### src/rtl/gecko_execute_muldiv_if.sv
// Command/result bundle between decode and the iterative RV32M multiply/divide unit.
// Decode side uses the master modport; the execute unit uses the slave modport.
interface gecko_execute_muldiv_if #(
  parameter int DATA_WIDTH     = 32,
  parameter int REG_ADDR_WIDTH = 5
);
  logic                      cmd_valid;
  logic                      cmd_ready;
  logic [2:0]                cmd_op;
  logic [DATA_WIDTH-1:0]     cmd_a;
  logic [DATA_WIDTH-1:0]     cmd_b;
  logic                      cmd_reuse_a;
  logic                      cmd_reuse_b;
  logic [REG_ADDR_WIDTH-1:0] cmd_reg_addr;
  logic                      cmd_speculative;
  logic                      flush;
  logic                      res_valid;
  logic                      res_ready;
  logic [DATA_WIDTH-1:0]     res_value;
  logic [REG_ADDR_WIDTH-1:0] res_reg_addr;
  logic                      res_speculative;
  logic                      busy;

  modport master (
    output cmd_valid, cmd_op, cmd_a, cmd_b, cmd_reuse_a, cmd_reuse_b,
           cmd_reg_addr, cmd_speculative, flush, res_ready,
    input  cmd_ready, res_valid, res_value, res_reg_addr, res_speculative, busy
  );

  modport slave (
    input  cmd_valid, cmd_op, cmd_a, cmd_b, cmd_reuse_a, cmd_reuse_b,
           cmd_reg_addr, cmd_speculative, flush, res_ready,
    output cmd_ready, res_valid, res_value, res_reg_addr, res_speculative, busy
  );
endinterface

### src/rtl/gecko_execute_muldiv.sv
// Iterative RV32M multiply/divide unit: shift-add multiply, restoring divide, RADIX_BITS per cycle.
// Optional GECKO_MULDIV_EARLY_OUT_EN: multiply stops once the remaining multiplier bits are zero.
module gecko_execute_muldiv #(
  parameter int DATA_WIDTH     = 32,
  parameter int RADIX_BITS     = 1,
  parameter int REG_ADDR_WIDTH = 5
) (
  input logic                  clk,
  input logic                  rst,
  gecko_execute_muldiv_if.slave bus
);
  localparam int W  = DATA_WIDTH;
  localparam int R  = RADIX_BITS;
  localparam int N  = W / R;
  localparam int CW = $clog2(N + 1);

  localparam logic [2:0] IDLE    = 3'd0;
  localparam logic [2:0] SETUP   = 3'd1;
  localparam logic [2:0] ITERATE = 3'd2;
  localparam logic [2:0] FINISH  = 3'd3;
  localparam logic [2:0] DONE    = 3'd4;

  logic [2:0]                state_reg;
  logic [2:0]                op_reg;
  logic [W-1:0]              a_reg, b_reg;
  logic [REG_ADDR_WIDTH-1:0] addr_reg;
  logic                      spec_reg;
  logic                      neg_reg;
  logic [W-1:0]              opa_reg;          // multiplier, or dividend shifting into quotient
  logic [2*W-1:0]            opb_reg;          // multiplicand (shifted left), or divisor
  logic [2*W-1:0]            acc_reg;          // product, or partial remainder in the low word
  logic [CW-1:0]             cnt_reg;
  logic [W-1:0]              res_value_reg;
  logic [W-1:0]              last_result_reg;

  logic           is_div, a_neg, b_neg, div_zero, overflow, flush_hit, iter_last;
  logic [W-1:0]   a_mag, b_mag, special_value, div_raw, div_word, finish_value;
  logic [2*W-1:0] mul_acc_next, mul_full;

  assign is_div    = op_reg[2];
  assign a_neg     = a_reg[W-1] & ((op_reg == 3'd1) | (op_reg == 3'd2) | (is_div & ~op_reg[0]));
  assign b_neg     = b_reg[W-1] & ((op_reg == 3'd1) | (is_div & ~op_reg[0]));
  assign a_mag     = a_neg ? -a_reg : a_reg;
  assign b_mag     = b_neg ? -b_reg : b_reg;
  assign div_zero  = is_div && (b_reg == '0);
  assign overflow  = is_div && !op_reg[0] && (a_reg == {1'b1, {(W-1){1'b0}}}) && (b_reg == '1);
  assign special_value = div_zero ? (op_reg[1] ? a_reg : '1) : (op_reg[1] ? '0 : a_reg);
  assign flush_hit = bus.flush && spec_reg && (state_reg != IDLE);

  assign mul_acc_next = acc_reg + opb_reg * {{(2*W-R){1'b0}}, opa_reg[R-1:0]};

  // Restoring divide, one quotient bit per chained stage.
  genvar gi;
  for (gi = 0; gi < R; gi++) begin : g_div_step
    logic [W-1:0] rem_in, quo_in, rem_out, quo_out, diff;
    logic [W:0]   shifted;
    logic         fits;
    if (gi == 0) begin : g_first
      assign rem_in = acc_reg[W-1:0];
      assign quo_in = opa_reg;
    end else begin : g_chain
      assign rem_in = g_div_step[gi-1].rem_out;
      assign quo_in = g_div_step[gi-1].quo_out;
    end
    assign shifted = {rem_in, quo_in[W-1]};
    assign fits    = shifted >= {1'b0, opb_reg[W-1:0]};
    assign diff    = shifted[W-1:0] - opb_reg[W-1:0];
    assign rem_out = fits ? diff : shifted[W-1:0];
    assign quo_out = {quo_in[W-2:0], fits};
  end

`ifdef GECKO_MULDIV_EARLY_OUT_EN
  assign iter_last = (cnt_reg == '0) || (!is_div && ((opa_reg >> R) == '0));
`else
  assign iter_last = (cnt_reg == '0);
`endif

  assign mul_full     = neg_reg ? -acc_reg : acc_reg;
  assign div_raw      = op_reg[1] ? acc_reg[W-1:0] : opa_reg;
  assign div_word     = neg_reg ? -div_raw : div_raw;
  assign finish_value = is_div ? div_word :
                        ((op_reg[1:0] == 2'd0) ? mul_full[W-1:0] : mul_full[2*W-1:W]);

  always_ff @(posedge clk) begin
    if (!rst) begin
      state_reg       <= IDLE;
      op_reg          <= '0;
      a_reg           <= '0;
      b_reg           <= '0;
      addr_reg        <= '0;
      spec_reg        <= 1'b0;
      neg_reg         <= 1'b0;
      opa_reg         <= '0;
      opb_reg         <= '0;
      acc_reg         <= '0;
      cnt_reg         <= '0;
      res_value_reg   <= '0;
      last_result_reg <= '0;
    end else begin
      case (state_reg)
        IDLE: if (bus.cmd_valid) begin
          op_reg    <= bus.cmd_op;
          a_reg     <= bus.cmd_reuse_a ? last_result_reg : bus.cmd_a;
          b_reg     <= bus.cmd_reuse_b ? last_result_reg : bus.cmd_b;
          addr_reg  <= bus.cmd_reg_addr;
          spec_reg  <= bus.cmd_speculative;
          state_reg <= SETUP;
        end
        SETUP: begin
          neg_reg <= (is_div && op_reg[1]) ? a_neg : (a_neg ^ b_neg);
          if (div_zero || overflow) begin
            res_value_reg <= special_value;
            state_reg     <= DONE;
          end else begin
            opa_reg   <= is_div ? a_mag : b_mag;
            opb_reg   <= {{W{1'b0}}, is_div ? b_mag : a_mag};
            acc_reg   <= '0;
            cnt_reg   <= CW'(N - 1);
            state_reg <= ITERATE;
          end
        end
        ITERATE: begin
          if (is_div) begin
            acc_reg <= {{W{1'b0}}, g_div_step[R-1].rem_out};
            opa_reg <= g_div_step[R-1].quo_out;
          end else begin
            acc_reg <= mul_acc_next;
            opb_reg <= opb_reg << R;
            opa_reg <= opa_reg >> R;
          end
          cnt_reg <= cnt_reg - CW'(1);
          if (iter_last) state_reg <= FINISH;
        end
        FINISH: begin
          res_value_reg <= finish_value;
          state_reg     <= DONE;
        end
        DONE: if (bus.res_ready && !flush_hit) begin
          last_result_reg <= res_value_reg;
          state_reg       <= IDLE;
        end
        default: state_reg <= IDLE;
      endcase
      // A flush of speculative work overrides whatever the state machine chose.
      if (flush_hit) state_reg <= IDLE;
    end
  end

  assign bus.cmd_ready       = (state_reg == IDLE) && rst;
  assign bus.res_valid       = (state_reg == DONE);
  assign bus.res_value       = res_value_reg;
  assign bus.res_reg_addr    = addr_reg;
  assign bus.res_speculative = spec_reg;
  assign bus.busy            = (state_reg != IDLE);
endmodule
### src/flat_wrapper.sv
// flat-port wrapper written by rule: the top's interface ports become plain ports
module gecko_execute_muldiv_flat 
#(
  parameter int DATA_WIDTH     = 32,
  parameter int RADIX_BITS     = 1,
  parameter int REG_ADDR_WIDTH = 5
)
  (clk, rst, bus_cmd_valid, bus_cmd_op, bus_cmd_a, bus_cmd_b, bus_cmd_reuse_a, bus_cmd_reuse_b, bus_cmd_reg_addr, bus_cmd_speculative, bus_flush, bus_res_ready, bus_cmd_ready, bus_res_valid, bus_res_value, bus_res_reg_addr, bus_res_speculative, bus_busy);
  gecko_execute_muldiv_if #(.DATA_WIDTH(DATA_WIDTH), .REG_ADDR_WIDTH(REG_ADDR_WIDTH)) bus_i ();
  input logic clk;
  input logic rst;
  input wire logic [$bits(bus_i.cmd_valid)-1:0] bus_cmd_valid;
  input wire logic [$bits(bus_i.cmd_op)-1:0] bus_cmd_op;
  input wire logic [$bits(bus_i.cmd_a)-1:0] bus_cmd_a;
  input wire logic [$bits(bus_i.cmd_b)-1:0] bus_cmd_b;
  input wire logic [$bits(bus_i.cmd_reuse_a)-1:0] bus_cmd_reuse_a;
  input wire logic [$bits(bus_i.cmd_reuse_b)-1:0] bus_cmd_reuse_b;
  input wire logic [$bits(bus_i.cmd_reg_addr)-1:0] bus_cmd_reg_addr;
  input wire logic [$bits(bus_i.cmd_speculative)-1:0] bus_cmd_speculative;
  input wire logic [$bits(bus_i.flush)-1:0] bus_flush;
  input wire logic [$bits(bus_i.res_ready)-1:0] bus_res_ready;
  output wire logic [$bits(bus_i.cmd_ready)-1:0] bus_cmd_ready;
  output wire logic [$bits(bus_i.res_valid)-1:0] bus_res_valid;
  output wire logic [$bits(bus_i.res_value)-1:0] bus_res_value;
  output wire logic [$bits(bus_i.res_reg_addr)-1:0] bus_res_reg_addr;
  output wire logic [$bits(bus_i.res_speculative)-1:0] bus_res_speculative;
  output wire logic [$bits(bus_i.busy)-1:0] bus_busy;
  assign bus_i.cmd_valid = bus_cmd_valid;
  assign bus_i.cmd_op = bus_cmd_op;
  assign bus_i.cmd_a = bus_cmd_a;
  assign bus_i.cmd_b = bus_cmd_b;
  assign bus_i.cmd_reuse_a = bus_cmd_reuse_a;
  assign bus_i.cmd_reuse_b = bus_cmd_reuse_b;
  assign bus_i.cmd_reg_addr = bus_cmd_reg_addr;
  assign bus_i.cmd_speculative = bus_cmd_speculative;
  assign bus_i.flush = bus_flush;
  assign bus_i.res_ready = bus_res_ready;
  assign bus_cmd_ready = bus_i.cmd_ready;
  assign bus_res_valid = bus_i.res_valid;
  assign bus_res_value = bus_i.res_value;
  assign bus_res_reg_addr = bus_i.res_reg_addr;
  assign bus_res_speculative = bus_i.res_speculative;
  assign bus_busy = bus_i.busy;
  gecko_execute_muldiv #(.DATA_WIDTH(DATA_WIDTH), .RADIX_BITS(RADIX_BITS), .REG_ADDR_WIDTH(REG_ADDR_WIDTH)) u_core (.clk(clk), .rst(rst), .bus(bus_i));
endmodule
### config.mk
export PLATFORM = ihp-sg13g2
export DESIGN_NAME = gecko_execute_muldiv_flat
export DESIGN_NICKNAME = d
export VERILOG_FILES = /design/src/rtl/gecko_execute_muldiv_if.sv /design/src/rtl/gecko_execute_muldiv.sv /design/src/flat_wrapper.sv
export SDC_FILE = /design/constraint.sdc
export NUM_CORES = 1
export LEC_CHECK = 0
export BUFFER_PORTS_ARGS = -buffer_cell sg13g2_buf_1
export CAP_MARGIN = 20
export CORE_MARGIN = 18
export CORE_UTILIZATION = 45
export CTS_CLUSTER_DIAMETER = 30
export CTS_CLUSTER_SIZE = 6
export DETAILED_ROUTE_END_ITERATION = 8
export GPL_ROUTABILITY_DRIVEN = 0
export SLEW_MARGIN = 20
export SYNTH_ARGS = -nofsm -noshare
export SYNTH_HDL_FRONTEND = slang
export SYNTH_SLANG_ARGS = --single-unit
### constraint.sdc
create_clock -name clk -period 2.8 [get_ports clk]
set_input_delay 0.28 -clock clk [delete_from_list [all_inputs] [get_ports clk]]
set_output_delay 0.28 -clock clk [all_outputs]
set_load 0.005 [all_outputs]
# == Word-level counts from Yosys, hierarchy flattened ==
# Cells that the tools add are included.
# word_totals
ff_bits,307
inputBits,80
output_inout_bits,41
elab_cells,105
# classes
n_addsub,7
n_mul,1
magnitude_cmp,1
eq_ne,14
n_mux,34
bitwise_logic,9
n_reduce_logical,26
# op_table
operator,n
$mux W32,17
$mux W64,5
$pmux W64 S2,2
$pmux W32 S2,2
$neg A32 Y32,3
$add A64 B64 Y64,1
$eq A32 B32 Y1 const B,2
$mul A64 B1 Y64,1
$neg A64 Y64,1
$ge A33 B32 Y1,1
$logic_not A32 Y1,1
$sub A32 B32 Y32,1
$pmux W3 S5,1
$mux W3,4
$pmux W6 S2,1
$eq A3 B2 Y1 const B,3
$logic_and A1 B1 Y1,9
$reduce_and A2 Y1,4
$eq A3 B1 Y1 const B,2
$logic_not A6 Y1,1
$mux W6,1
$ne A2 B1 Y1 const B,3
$ne A2 B2 Y1 const B,3
$reduce_and A3 Y1,2
14 further kinds,21

# == Depth between registers and ports, before layout ==
# Gate-level depths: netlist of the first run.
# logic_depth
depth_word,8
depth_mapped,26
depth_no_buf,17

# == Least setup slack after synthesis of the first run ==
# No wires, ideal clock.
# synth_timing
path_type,register to register
from,reg u_core.b_reg[0]
to,reg u_core.acc_reg[46]
setup_ps,117
arrival_time_ps,2772
required_ps,2683
setup_slack_ps,-89
path_stages_with_launch,26
path_buffers,10
synth_period_minus_slack_ps,2889
cell_sequence,dfrbpq_1 buf_4 or4_1 buf_1 nor4_2 nand4_1 buf_1 or4_1 buf_1 or3_1 buf_2 nor4_1 nand2b_1 nor3_2 nand3b_1 buf_4 o21ai_1 a21o_2 buf_8 nand2_2 buf_4 nor2_2 buf_8 buf_16 a21o_1 a21o_1
# synth_between
elab_chain_cells,5
word_cells_on_any_way,7
cone_classes,eq/ne (2); reduce/logical (5)
# synth_rtl
item,line,text
from (decl),gecko_execute_muldiv.sv:25,"logic [W-1:0] a_reg, b_reg;"
from (signal assigned),gecko_execute_muldiv.sv:104,b_reg <= bus.cmd_reuse_b ? last_result_reg : bus.cmd_b;
$eq A32 B32 Y1 or $logic_not A32 Y1 (tied branches),"gecko_execute_muldiv.sv:46, gecko_execute_muldiv.sv:45",
"$logic_and A1 B1 Y1, on equally long branches","gecko_execute_muldiv.sv:46, gecko_execute_muldiv.sv:45",
$logic_or A1 B1 Y1 (*),gecko_execute_muldiv.sv:111,if (div_zero || overflow) begin
$ne A2 B2 Y1 (no line) (*),--,
$reduce_and A2 Y1 (no line) (*),--,
to (signal assigned),gecko_execute_muldiv.sv:124,"acc_reg <= {{W{1'b0}}, g_div_step[R-1].rem_out};"
to (signal assigned),gecko_execute_muldiv.sv:127,acc_reg <= mul_acc_next;
to (decl),gecko_execute_muldiv.sv:31,logic [2*W-1:0] acc_reg;
# Every way passes the cells marked *; elsewhere a longest branch is shown, timed or not.
# A chain may end at the register's enable or synchronous reset.

# == Worst setup path after layout of the first run ==
# layout_timing
from,reg u_core.b_reg[2]
to,"reg u_core.res_value_reg[13], in the netlist u_core.bus.res_value[13]"
# layout_between
elab_chain_cells,5
word_cells_on_any_way,10
cone_classes,eq/ne (2); mux (3); reduce/logical (5)
# layout_rtl
item,line,text
$logic_not A32 Y1 or $eq A32 B32 Y1 (tied branches),"gecko_execute_muldiv.sv:45, gecko_execute_muldiv.sv:46",
"$logic_and A1 B1 Y1, on equally long branches","gecko_execute_muldiv.sv:45, gecko_execute_muldiv.sv:46",
$mux W32 or $logic_or A1 B1 Y1 (tied branches),"gecko_execute_muldiv.sv:47, gecko_execute_muldiv.sv:111",
$mux W32 or $ne A2 B1 Y1 (tied branches),--,
$pmux W32 S2 or $reduce_and A2 Y1 (tied branches),--,
to (signal assigned),gecko_execute_muldiv.sv:112,res_value_reg <= special_value;
to (signal assigned),gecko_execute_muldiv.sv:135,res_value_reg <= finish_value;
to (decl),gecko_execute_muldiv.sv:33,logic [W-1:0] res_value_reg;
# Parallel ways exist; a longest one is shown, timed or not. The select of a mux whose other input is x is not followed.

==> impl_metrics.py, run 1 <==
metrics = {
    "power": {
        "power.switching_uw": 5176,
        "p_clk_frac": 0.453,
        "power_uw": 20930,
        "seq_power_share": 0.319,
        "vdd_drop_max_mv": 9.423,
        "p_leak_uw": 3.402,
        "switching_share": 0.2473,
        "power_frac_comb": 0.228,
        "internal_power_uw": 15750,
        "powerDensity_nw_per_um2": 299.1,
    },
    "final_layout": {
        "num_antenna_cells": 0,
        "seqCellArea_um2": 15060,
        "drive_above_1_share": 0.1252,
        "finalNetCount": 5307,
        "area_delta_synth_final_pct": 31.91,
        "final_common_cell": "buf_1",
        "design_area_um2": 69970,
        "mostFrequentLayoutCells": "buf_1, nor2_1, o21ai_1",
        "num-fill-cells": 6344,
        "multiInputGateArea_um2": 33640,
        "finish.utilization": 0.6001,
    },
    "timing": {
        "fmax_ghz": 0.3110,
        "period_share": 1.148,
        "max_slew_margin": 0.8122,
        "rsz0062_at_grt": "true",
        "clock_skew_ps": 47.45,
        "slew_viol_final": 0,
        "setup_slack_ps": -414.9,
        "worstMarginPinSlew_ps": 470.8,
        "drv_fanout": 1,
        "setup_violations": 199,
        "period_needed_ps": 3215,
        "hold_viol_final": 0,
    },
    "clock_network": {
        "cts-root-buf": "buf_16",
        "hold_buffers": 0,
        "clkSinkCount": 307,
        "htree_levels": 4,
        "clkSlewWorstSetupHoldPaths_ps": 20,
        "numCtsBuffers": 124,
        "clk_latency_ps": 370,
        "clock_path_buffers": 3,
        "cts_tree": "built",
    },
    "min_path": {
        "hold_path.class": "in -> reg",
    },
    "setup_path": {
        "cpMostUsedCell": "buf_8",
        "cpPeakStageDelay_ps": 280,
        "rrSetupSlack_ps": -410,
        "critPathBufInv": 6,
        "crit_path_end_kind": "register",
        "path_delay_family": "simple AND/OR/NAND/NOR gates",
        "crit_fanout": 6,
        "cp.arrival_ps": 3450,
        "crit_path_start_kind": "register",
        "crit_type": "reg -> reg",
        "worstPathRequired_ps": 3040,
        "critPathSlowestCell": "or4_1",
        "cp_cell_sequence": "or4_1, nor4_2, nand4_1, buf_2, or4_1, or3_1, nor4_2, nand2b_1, nor3_2, nand3b_1, buf_1, buf_2, or3_1, nor3_2, buf_8, buf_8, buf_8, a21oi_2, o21ai_1, o21ai_1, nor2_1, a21oi_1, nor2_1",
    },
    "routing": {
        "viasPerCell": 6.146,
        "finalWirelength_mm": 146.8,
        "post_drt_wl_per_cell_um": 27.64,
        "drc": 0,
        "num_vias": 32640,
        "drt_iter0_drc": 2416,
        "drt_first_pass_iters": 5,
        "postRouteAntennaNets": 0,
    },
    "yosys": {
        "synth_largest_area_cell": "dfrbpq_1",
        "synthTopCellsByArea": "dfrbpq_1, nor2_1, o21ai_1",
        "syn_area_per_cell_um2": 12.52,
        "synth_warnings": 1,
        "synth_cell_type_count": 39,
        "syn_area_um2": 53040,
        "yosysSeqAreaShare": 0.2836,
        "ys_seq_elements": 307,
        "synth_cells": 4237,
        "yosys.area.top_type_share": 0.2836,
    },
    "grt": {
        "antenna_found_initial": 0,
        "grt_max_degree": 17,
        "grt_pass1_wl_mm": 218.9,
        "grt_usage": 0.1284,
        "grt-ovfl-total": 0,
        "grt_pass1_vias": 31350,
    },
    "outcome": {
        "status": "finished with violations",
        "violations": "fanout limit, setup timing",
    },
    "placement": {
        "dpl.hpwl_mm": 114.5,
        "io_buffers": 120,
        "dpl_cell_area_um2": 58920,
    },
    "floorplan": {
        "rows": 90,
        "core_area_um2": 116600,
        "dieHeight_um": 379.3,
        "start_util": 0.4549,
        "dieArea_um2": 143900,
        "die_w_um": 379.3,
        "nWellTaps": 0,
        "io_pins": 121,
    },
    "flow_run": {
        "cap_violations": 0,
    },
}
-- layout make-up --
type	instances	share of cell area
multi-input cells	3236	0.4808
repair buffers	1141	0.1692
clock inverters	67	0.005913
clock buffers	143	0.08835
tie cells	307	0.03184
inverters	110	0.008635
flip-flops and latches	307	0.2153
-- final timing paths --
check | to | depth (start not counted) | start
max reg2reg | u_core.bus.res_value[13] | 23 | u_core.b_reg[2]
max | u_core.bus.res_value[13] | 23 | u_core.b_reg[2]
min | u_core.state_reg[2] | 3 | bus_res_ready
min reg2reg | u_core.opb_reg[48] | 2 | u_core.opb_reg[47]
-- stage by stage --
step | setup WS (ps) | hold WS, ps | setup TNS (ps) | instances
final | -414.9 | 183.6 | -42590 | 5311
after global routing | -622.3 | 16.12 | -98860 | 5311
after CTS | -212.5 | 111.4 | -5201 | 5251
after detailed placement | -459.7 | 292.5 | -17940 | 4974
after global placement | -386.3 | 287.8 | -14910 | 4974
after floorplan | -2.703 | 284.1 | -2.703 | 4543
-- power by group through the flow --
stage                     Clock [µW]  Combinational, µW  Sequential, µW
final                           9490               4760            6670
after global routing            9790               5140            6710
after floorplan                    0               2780            6480
after global placement             0               3800            6690
after detailed placement           0               3830            6700
after CTS                       9510               4030            6660
-- synth_stat cells --
library cell	n
nand2_2	1
nor2_1	623
or2_1	48
nor3_2	4
nor2b_2	1
xor2_1	83
tiehi	1
nor3_1	181
buf_8	14
a21o_2	1
mux2_1	139
nand2b_1	66
inv_1	110
nor2_2	4
a21o_1	40
xnor2_1	208
nand4_1	22
nand3_1	114
a22oi_1	140
nand3b_1	13
nand2_1	336
or4_1	12
buf_4	33
mux4_1	31
a21oi_2	3
a21oi_1	391
and2_1	126
buf_16	1
nor4_2	6
buf_1	474
nor4_1	26
and3_1	6
dfrbpq_1	307
and4_1	5
buf_2	61
a221oi_1	64
or3_1	14
nor2b_1	99
o21ai_1	429
-- worst reg2reg max path, stage by stage (launching register included) --
cell	delay [ps]
dfrbpq_2	180
or4_1	280
nor4_2	180
nand4_1	120
buf_2	120
or4_1	200
or3_1	180
nor4_2	140
nand2b_1	130
nor3_2	170
nand3b_1	160
buf_1	100
buf_2	70
or3_1	160
nor3_2	160
buf_8	140
buf_8	80
buf_8	60
a21oi_2	50
o21ai_1	100
o21ai_1	80
nor2_1	90
a21oi_1	70
nor2_1	70
-- metal layers --
| layer | share of wire | wire, µm | track usage | up-vias |
|---|---|---|---|---|
| Metal2 | 0.49 | 71990 | 0.3116 | 14920 |
| Metal4 | 0.070 | 10340 | 0.005772 | 13 |
| Metal5 | 0.0015 | 226 | 0.0005451 | - |
| Metal3 | 0.44 | 64240 | 0.2061 | 1389 |
| Metal1 | - | - | - | 16320 |
-- kinds of logic after synthesis --
logic type / share of synthesized area
buffers and inverters: 0.1027
muxes: 0.06982
and+or+nand+nor: 0.2670
other: 0.0001368
AOI/OAI and AO/OA: 0.1971
xor gates and xnor gates: 0.07964
DFF: 0.2836
-- repair_timing --
item / in CTS / in global routing
setup buffers: 76 / 79
pin swaps: 114 / 160
resized for setup: 147 / 303
setup endpoints to repair: 145 / 200
(Power assumes the default switching activity.)
==> inputs of run 2 (changes only) <==
Settings changed: CORE_UTILIZATION 45 to 30.
Clock period 2.8 ns to 3.18 ns, I/O delays scaled along.
==> run 2 against run 1 <==
  * The flow finishes with violations (fanout limit)
  * Routed wire length decreased by 5.2%
  * Count of clock-buffer cells in the layout rose by 2
  * Clock power decreased by 11%
  * Largest power group unchanged
  * Worst hold slack gained 25 ps
  * Critical path depth fell by 5
  * Critical path type unchanged
  * Fmax grew 6.2%
==> impl_metrics.py, run 2 (same netlist as run 1, synthesis figures left out) <==
metrics = {
    "final_layout": {
        "mostFrequentLayoutCells": "buf_1, nor2_1, o21ai_1",
        "num_antenna_cells": 0,
        "area_delta_synth_final_pct": 20.45,
        "design_area_um2": 63890,
        "drive_above_1_share": 0.07404,
        "final_cells": 4970,
        "final_common_cell": "buf_1",
        "finalNetCount": 4968,
    },
    "floorplan": {
        "nWellTaps": 0,
        "core_area_um2": 176200,
        "io_pins": 121,
        "start_util": 0.3010,
        "die_w_um": 456.5,
        "rows": 111,
        "dieHeight_um": 456.5,
        "dieArea_um2": 208400,
    },
    "setup_path": {
        "r2r-end": "u_core.bus.res_value[24]",
        "critPathBufInv": 3,
        "timing.critical_path.from": "u_core.acc_reg[14]",
        "worstRegToRegCells": 18,
        "cp_cell_sequence": "nor4_1, nand4_1, buf_2, nor4_2, and4_2, nand4_1, buf_2, or4_1, or3_1, o21ai_1, buf_1, xor2_1, o21ai_1, mux2_2, o21ai_1, nor2_1, a21oi_1, nor2_1",
        "path_depth": 18,
        "worstPathRequired_ps": 3420,
        "cp-endpoint": "u_core.bus.res_value[24]",
        "critPathSlowestCell": "o21ai_1",
        "crit_type": "reg -> reg",
        "path_delay_family": "simple AND/OR/NAND/NOR gates",
        "crit-reg2reg-launch": "u_core.acc_reg[14]",
        "cpMostUsedCell": "o21ai_1",
        "crit_path_end_kind": "register",
        "crit_path_start_kind": "register",
        "crit_fanout": 3,
        "rrSetupSlack_ps": 150,
        "cp.arrival_ps": 3270,
        "cpPeakStageDelay_ps": 310,
    },
    "outcome": {
        "violations": "fanout limit",
        "status": "finished with violations",
    },
    "clock_network": {
        "clock_path_buffers": 3,
        "htree_levels": 4,
        "cts_tree": "built",
        "numCtsBuffers": 119,
        "cts-root-buf": "buf_16",
        "clkSlewWorstSetupHoldPaths_ps": 20,
        "clkSinkCount": 307,
        "clk_latency_ps": 370,
    },
    "grt": {
        "grt_pass1_wl_mm": 209.0,
        "grt_pass1_vias": 30010,
        "grt-ovfl-total": 0,
        "grt_max_degree": 17,
        "grt_usage": 0.08427,
        "antenna_found_initial": 0,
    },
    "timing": {
        "clock_skew_ps": 44.55,
        "fin_tns_setup_ps": 0,
        "max_slew_margin": 0.7003,
        "hold_viol_final": 0,
        "setup_violations": 0,
        "period_share": 0.9516,
        "period_needed_ps": 3026,
        "slew_viol_final": 0,
        "fmax_ghz": 0.3304,
        "worstMarginPinSlew_ps": 751.4,
        "rsz0062_at_grt": "true",
        "drv_fanout": 1,
    },
    "power": {
        "p_leak_uw": 7.351,
        "powerDensity_nw_per_um2": 275.8,
        "power_frac_comb": 0.184,
        "vdd_drop_max_mv": 13.21,
        "internal_power_uw": 13270,
        "p_clk_frac": 0.480,
        "seq_power_share": 0.335,
        "power.switching_uw": 4343,
        "switching_share": 0.2465,
    },
    "placement": {
        "dp.cells": 4724,
        "dpl_cell_area_um2": 56430,
        "dpl.hpwl_mm": 112.1,
        "io_buffers": 120,
    },
    "routing": {
        "drt_first_pass_iters": 7,
        "post_drt_wl_per_cell_um": 28.00,
        "viasPerCell": 6.167,
        "drc": 0,
        "num_vias": 30650,
        "drt_iter0_drc": 2228,
        "finalWirelength_mm": 139.2,
        "postRouteAntennaNets": 0,
    },
    "flow_run": {
        "cap_violations": 0,
    },
    "min_path": {
        "hold_path.class": "in -> reg",
    },
}
==> run 2: changes by cell type in the layout (fill, tap and decap cells not counted), moves of 50 or more <==
cell and delta:
buf_8 -50, nor2_2 -83, buf_1 -211, buf_16 -51, nor2_1 +83
==> run 2: worst register-to-register path, delay by kind of cell, from the launching register on <==
kind | cells | stage delay (ps)
mux | 1 | 230
compound gates | 4 | 580
flops | 1 | 180
xor+xnor | 1 | 90
buf+inv | 3 | 360
simple gates | 9 | 1470
==> run 2: worst min-delay path by stage <==
| stage | slack (ps) | cells after the start | start | endpoint |
|---|---|---|---|---|
| 4_1_cts | 120 | 3 | bus_cmd_reg_addr[2] | u_core.bus.res_reg_addr[2] |
| 5_1_grt | 20 | 3 | bus_cmd_reg_addr[3] | u_core.bus.res_reg_addr[3] |
| 3_5_place_dp | 310 | 1 | u_core.state_reg[0] | u_core.state_reg[0] |
| 2_1_floorplan | 280 | 1 | u_core.acc_reg[63] | u_core.acc_reg[63] |
| 3_3_place_gp | 290 | 2 | u_core.acc_reg[37] | u_core.acc_reg[37] |
| 6_report | 210 | 3 | bus_cmd_reg_addr[2] | u_core.bus.res_reg_addr[2] |
==> run 2: power groups by stage <==
stage               combinational (µW)  sequential [µW]  clock (µW)
floorplan                         2440             5710           0
global placement                  3050             5930           0
detailed placement                3090             5940           0
CTS                               3110             5900        8500
global route                      3550             5940        8720
finish                            3250             5910        8470
==> run 2: repair_timing <==
item | 4_1_cts | 5_1_grt
gates resized for setup | 2 | 98
setup endpoints to repair | 32 | 181
setup buffers | 4 | 39
hold endpoints to repair | 0 | 0
pin swaps | 3 | 68
hold buffers | 0 | 0
==> run 2: per-layer routing <==
metal   share of wire  wire (µm)  GRT usage  up-vias
Metal2           0.46      63620     0.1862    13950
Metal1              -          -          -    15650
Metal5        0.00086        119          0        -
Metal3           0.49      68230     0.1508     1029
Metal4          0.052       7192   0.003069       20
==> run 2: per-stage QoR <==
| stage | utilization | worst slack, ps | hold slack, ps | total power [µW] |
|---|---|---|---|---|
| floorplan | - | 291.1 | 284.1 | 8149 |
| global placement | 0.3202 | -87.12 | 286.7 | 8977 |
| detailed placement | 0.3202 | -129.3 | 307.6 | 9022 |
| CTS | 0.3582 | 16.58 | 116.9 | 17510 |
| global route | 0.3626 | -49.05 | 19.61 | 18210 |
| finish | 0.3626 | 153.8 | 208.1 | 17620 |
==> run 2: area by class of cell <==
type	count	area, µm²
Clock buffer	145	6229
Clock inverter	58	426.4
Fill cell	11500	112300
Inverter	110	604.2
Multi-Input combinational cell	3236	32750
Sequential cell	307	15050
Tie cell	307	2228
Timing Repair Buffer	807	6608
==> inputs of run 3 (changes only) <==
Settings changed: PLACE_DENSITY_LB_ADDON set to 0.08.
==> run 3 against run 2 <==
  * The run still ends with fanout limit unresolved
  * Via count rose by 1.5%
  * Routed wire length increased by 16%
  * Die area is the same
  * Power up 20%
  * Sequential cell count unchanged
  * Critical endpoint is now u_core.acc_reg[1]
==> impl_metrics.py, run 3 (same netlist as run 1, synthesis figures left out) <==
metrics = {
    "setup_path": {
        "cp.arrival_ps": 3390,
        "crit-reg2reg-launch": "u_core.opb_reg[0]",
        "path_delay_family": "buffers and inverters",
        "worstPathRequired_ps": 3430,
        "crit_path_start_kind": "register",
        "crit_path_end_kind": "register",
        "cpPeakStageDelay_ps": 200,
        "critPathBufInv": 31,
        "crit_fanout": 4,
        "critPathSlowestCell": "dfrbpq_2",
        "cpMostUsedCell": "buf_1",
        "timing.critical_path.from": "u_core.opb_reg[0]",
        "crit_type": "reg -> reg",
    },
    "grt": {
        "grt_max_degree": 17,
        "grt_usage": 0.09785,
        "grt_pass1_vias": 30810,
        "grt_pass1_wl_mm": 233.4,
        "grt-ovfl-total": 0,
        "antenna_found_initial": 2,
    },
    "timing": {
        "setup_violations": 0,
        "rsz0062_at_grt": "true",
        "period_needed_ps": 3132,
        "worstMarginPinSlew_ps": 806.1,
        "whs_ps": 182.5,
        "clock_skew_ps": 29.86,
        "drv_fanout": 1,
        "max_slew_margin": 0.6785,
        "period_share": 0.9848,
        "fmax_ghz": 0.3193,
        "fin_tns_setup_ps": 0,
        "hold_viol_final": 0,
        "slew_viol_final": 0,
    },
    "floorplan": {
        "dieArea_um2": 208400,
        "dieHeight_um": 456.5,
        "start_util": 0.3010,
        "rows": 111,
        "io_pins": 121,
        "die_w_um": 456.5,
        "nWellTaps": 0,
        "core_area_um2": 176200,
    },
    "clock_network": {
        "numCtsBuffers": 186,
        "clkSinkCount": 307,
        "htree_levels": 5,
        "clock_path_buffers": 4,
        "clk_latency_ps": 410,
        "cts_tree": "built",
        "clkSlewWorstSetupHoldPaths_ps": 20,
        "cts-root-buf": "buf_16",
    },
    "final_layout": {
        "design_area_um2": 68870,
        "finalNetCount": 5243,
        "num_antenna_cells": 0,
        "final_common_cell": "buf_1",
        "drive_above_1_share": 0.09243,
        "mostFrequentLayoutCells": "buf_1, nor2_1, o21ai_1",
        "num-fill-cells": 11600,
        "finish.utilization": 0.3908,
        "area_delta_synth_final_pct": 29.85,
    },
    "min_path": {
        "hold_path.class": "in -> reg",
        "hp-start": "bus_cmd_op[2]",
    },
    "routing": {
        "num_vias": 31110,
        "drt_first_pass_iters": 5,
        "finalWirelength_mm": 161.3,
        "post_drt_wl_per_cell_um": 30.75,
        "drt_iter0_drc": 1608,
        "postRouteAntennaNets": 0,
        "drc": 0,
        "viasPerCell": 5.928,
    },
    "placement": {
        "dpl.hpwl_mm": 130.8,
        "dpl_cell_area_um2": 57650,
        "io_buffers": 120,
    },
    "power": {
        "vdd_drop_max_mv": 7.368,
        "p_leak_uw": 7.087,
        "power_uw": 21230,
        "powerDensity_nw_per_um2": 308.2,
    },
    "outcome": {
        "violations": "fanout limit",
        "status": "finished with violations",
    },
    "flow_run": {
        "cap_violations": 0,
    },
}
-- run 3: repair_timing --
action | CTS | global route
hold buffers | 9 | 0
pin swaps | 28 | 92
gates resized for setup | 16 | 130
hold endpoints to repair | 9 | 0
setup endpoints to repair | 54 | 79
gates cloned | 0 | 0
setup buffers | 14 | 109
-- run 3: area by class of cell --
cell class                 instances  area, µm²  area share
clock buffer                     201       8987      0.1305
clock inverter                    71      420.9    0.006112
inverter                         110      606.0    0.008799
multi-input combinational       3236      32850      0.4769
sequential                       307      15070      0.2187
tie                              307       2228     0.03235
timing repair buffer            1015       8720      0.1266
-- run 3: worst reg2reg max path: cells and delay by family (launching register included) --
| family | cells | stage delay [ps] |
|---|---|---|
| AND/OR/NAND/NOR | 3 | 190 |
| flip-flops | 1 | 200 |
| AO/OA/AOI/OAI | 3 | 240 |
| buffers and inverters | 31 | 2230 |
| XOR/XNOR | 1 | 100 |
-- run 3: metal layers --
metal	global-route usage	part of all wire	vias to the layer above	routed length, µm
Metal1	-	-	16240	-
Metal2	0.2341	0.51	14180	82680
Metal3	0.1620	0.45	682	72890
Metal4	0.002093	0.035	10	5673
Metal5	0	0.00049	-	79
-- run 3: metrics by stage --
stage / worst slack (ps) / cells
after floorplan: 291.1 / 4543
after global placement: -445.1 / 4850
after detailed placement: -457.1 / 4850
after CTS: -21.07 / 5141
after global routing: -157.2 / 5247
final: 48.20 / 5247
-- run 3: path summary, 6_finish.rpt --
| kind | slack, ps | cells after the start | end |
|---|---|---|---|
| worst max register to register | 50 | 38 | u_core.acc_reg[1] |
| worst max-delay path | 50 | 38 | u_core.acc_reg[1] |
| worst min-delay path | 180 | 3 | u_core.op_reg[2] |
| worst min register to register | 300 | 1 | u_core.acc_reg[63] |
-- run 3: power by group --
part / internal (µW) / switching, µW
sequential: 5640 / 254
combinational: 1490 / 2060
clock: 9090 / 2690
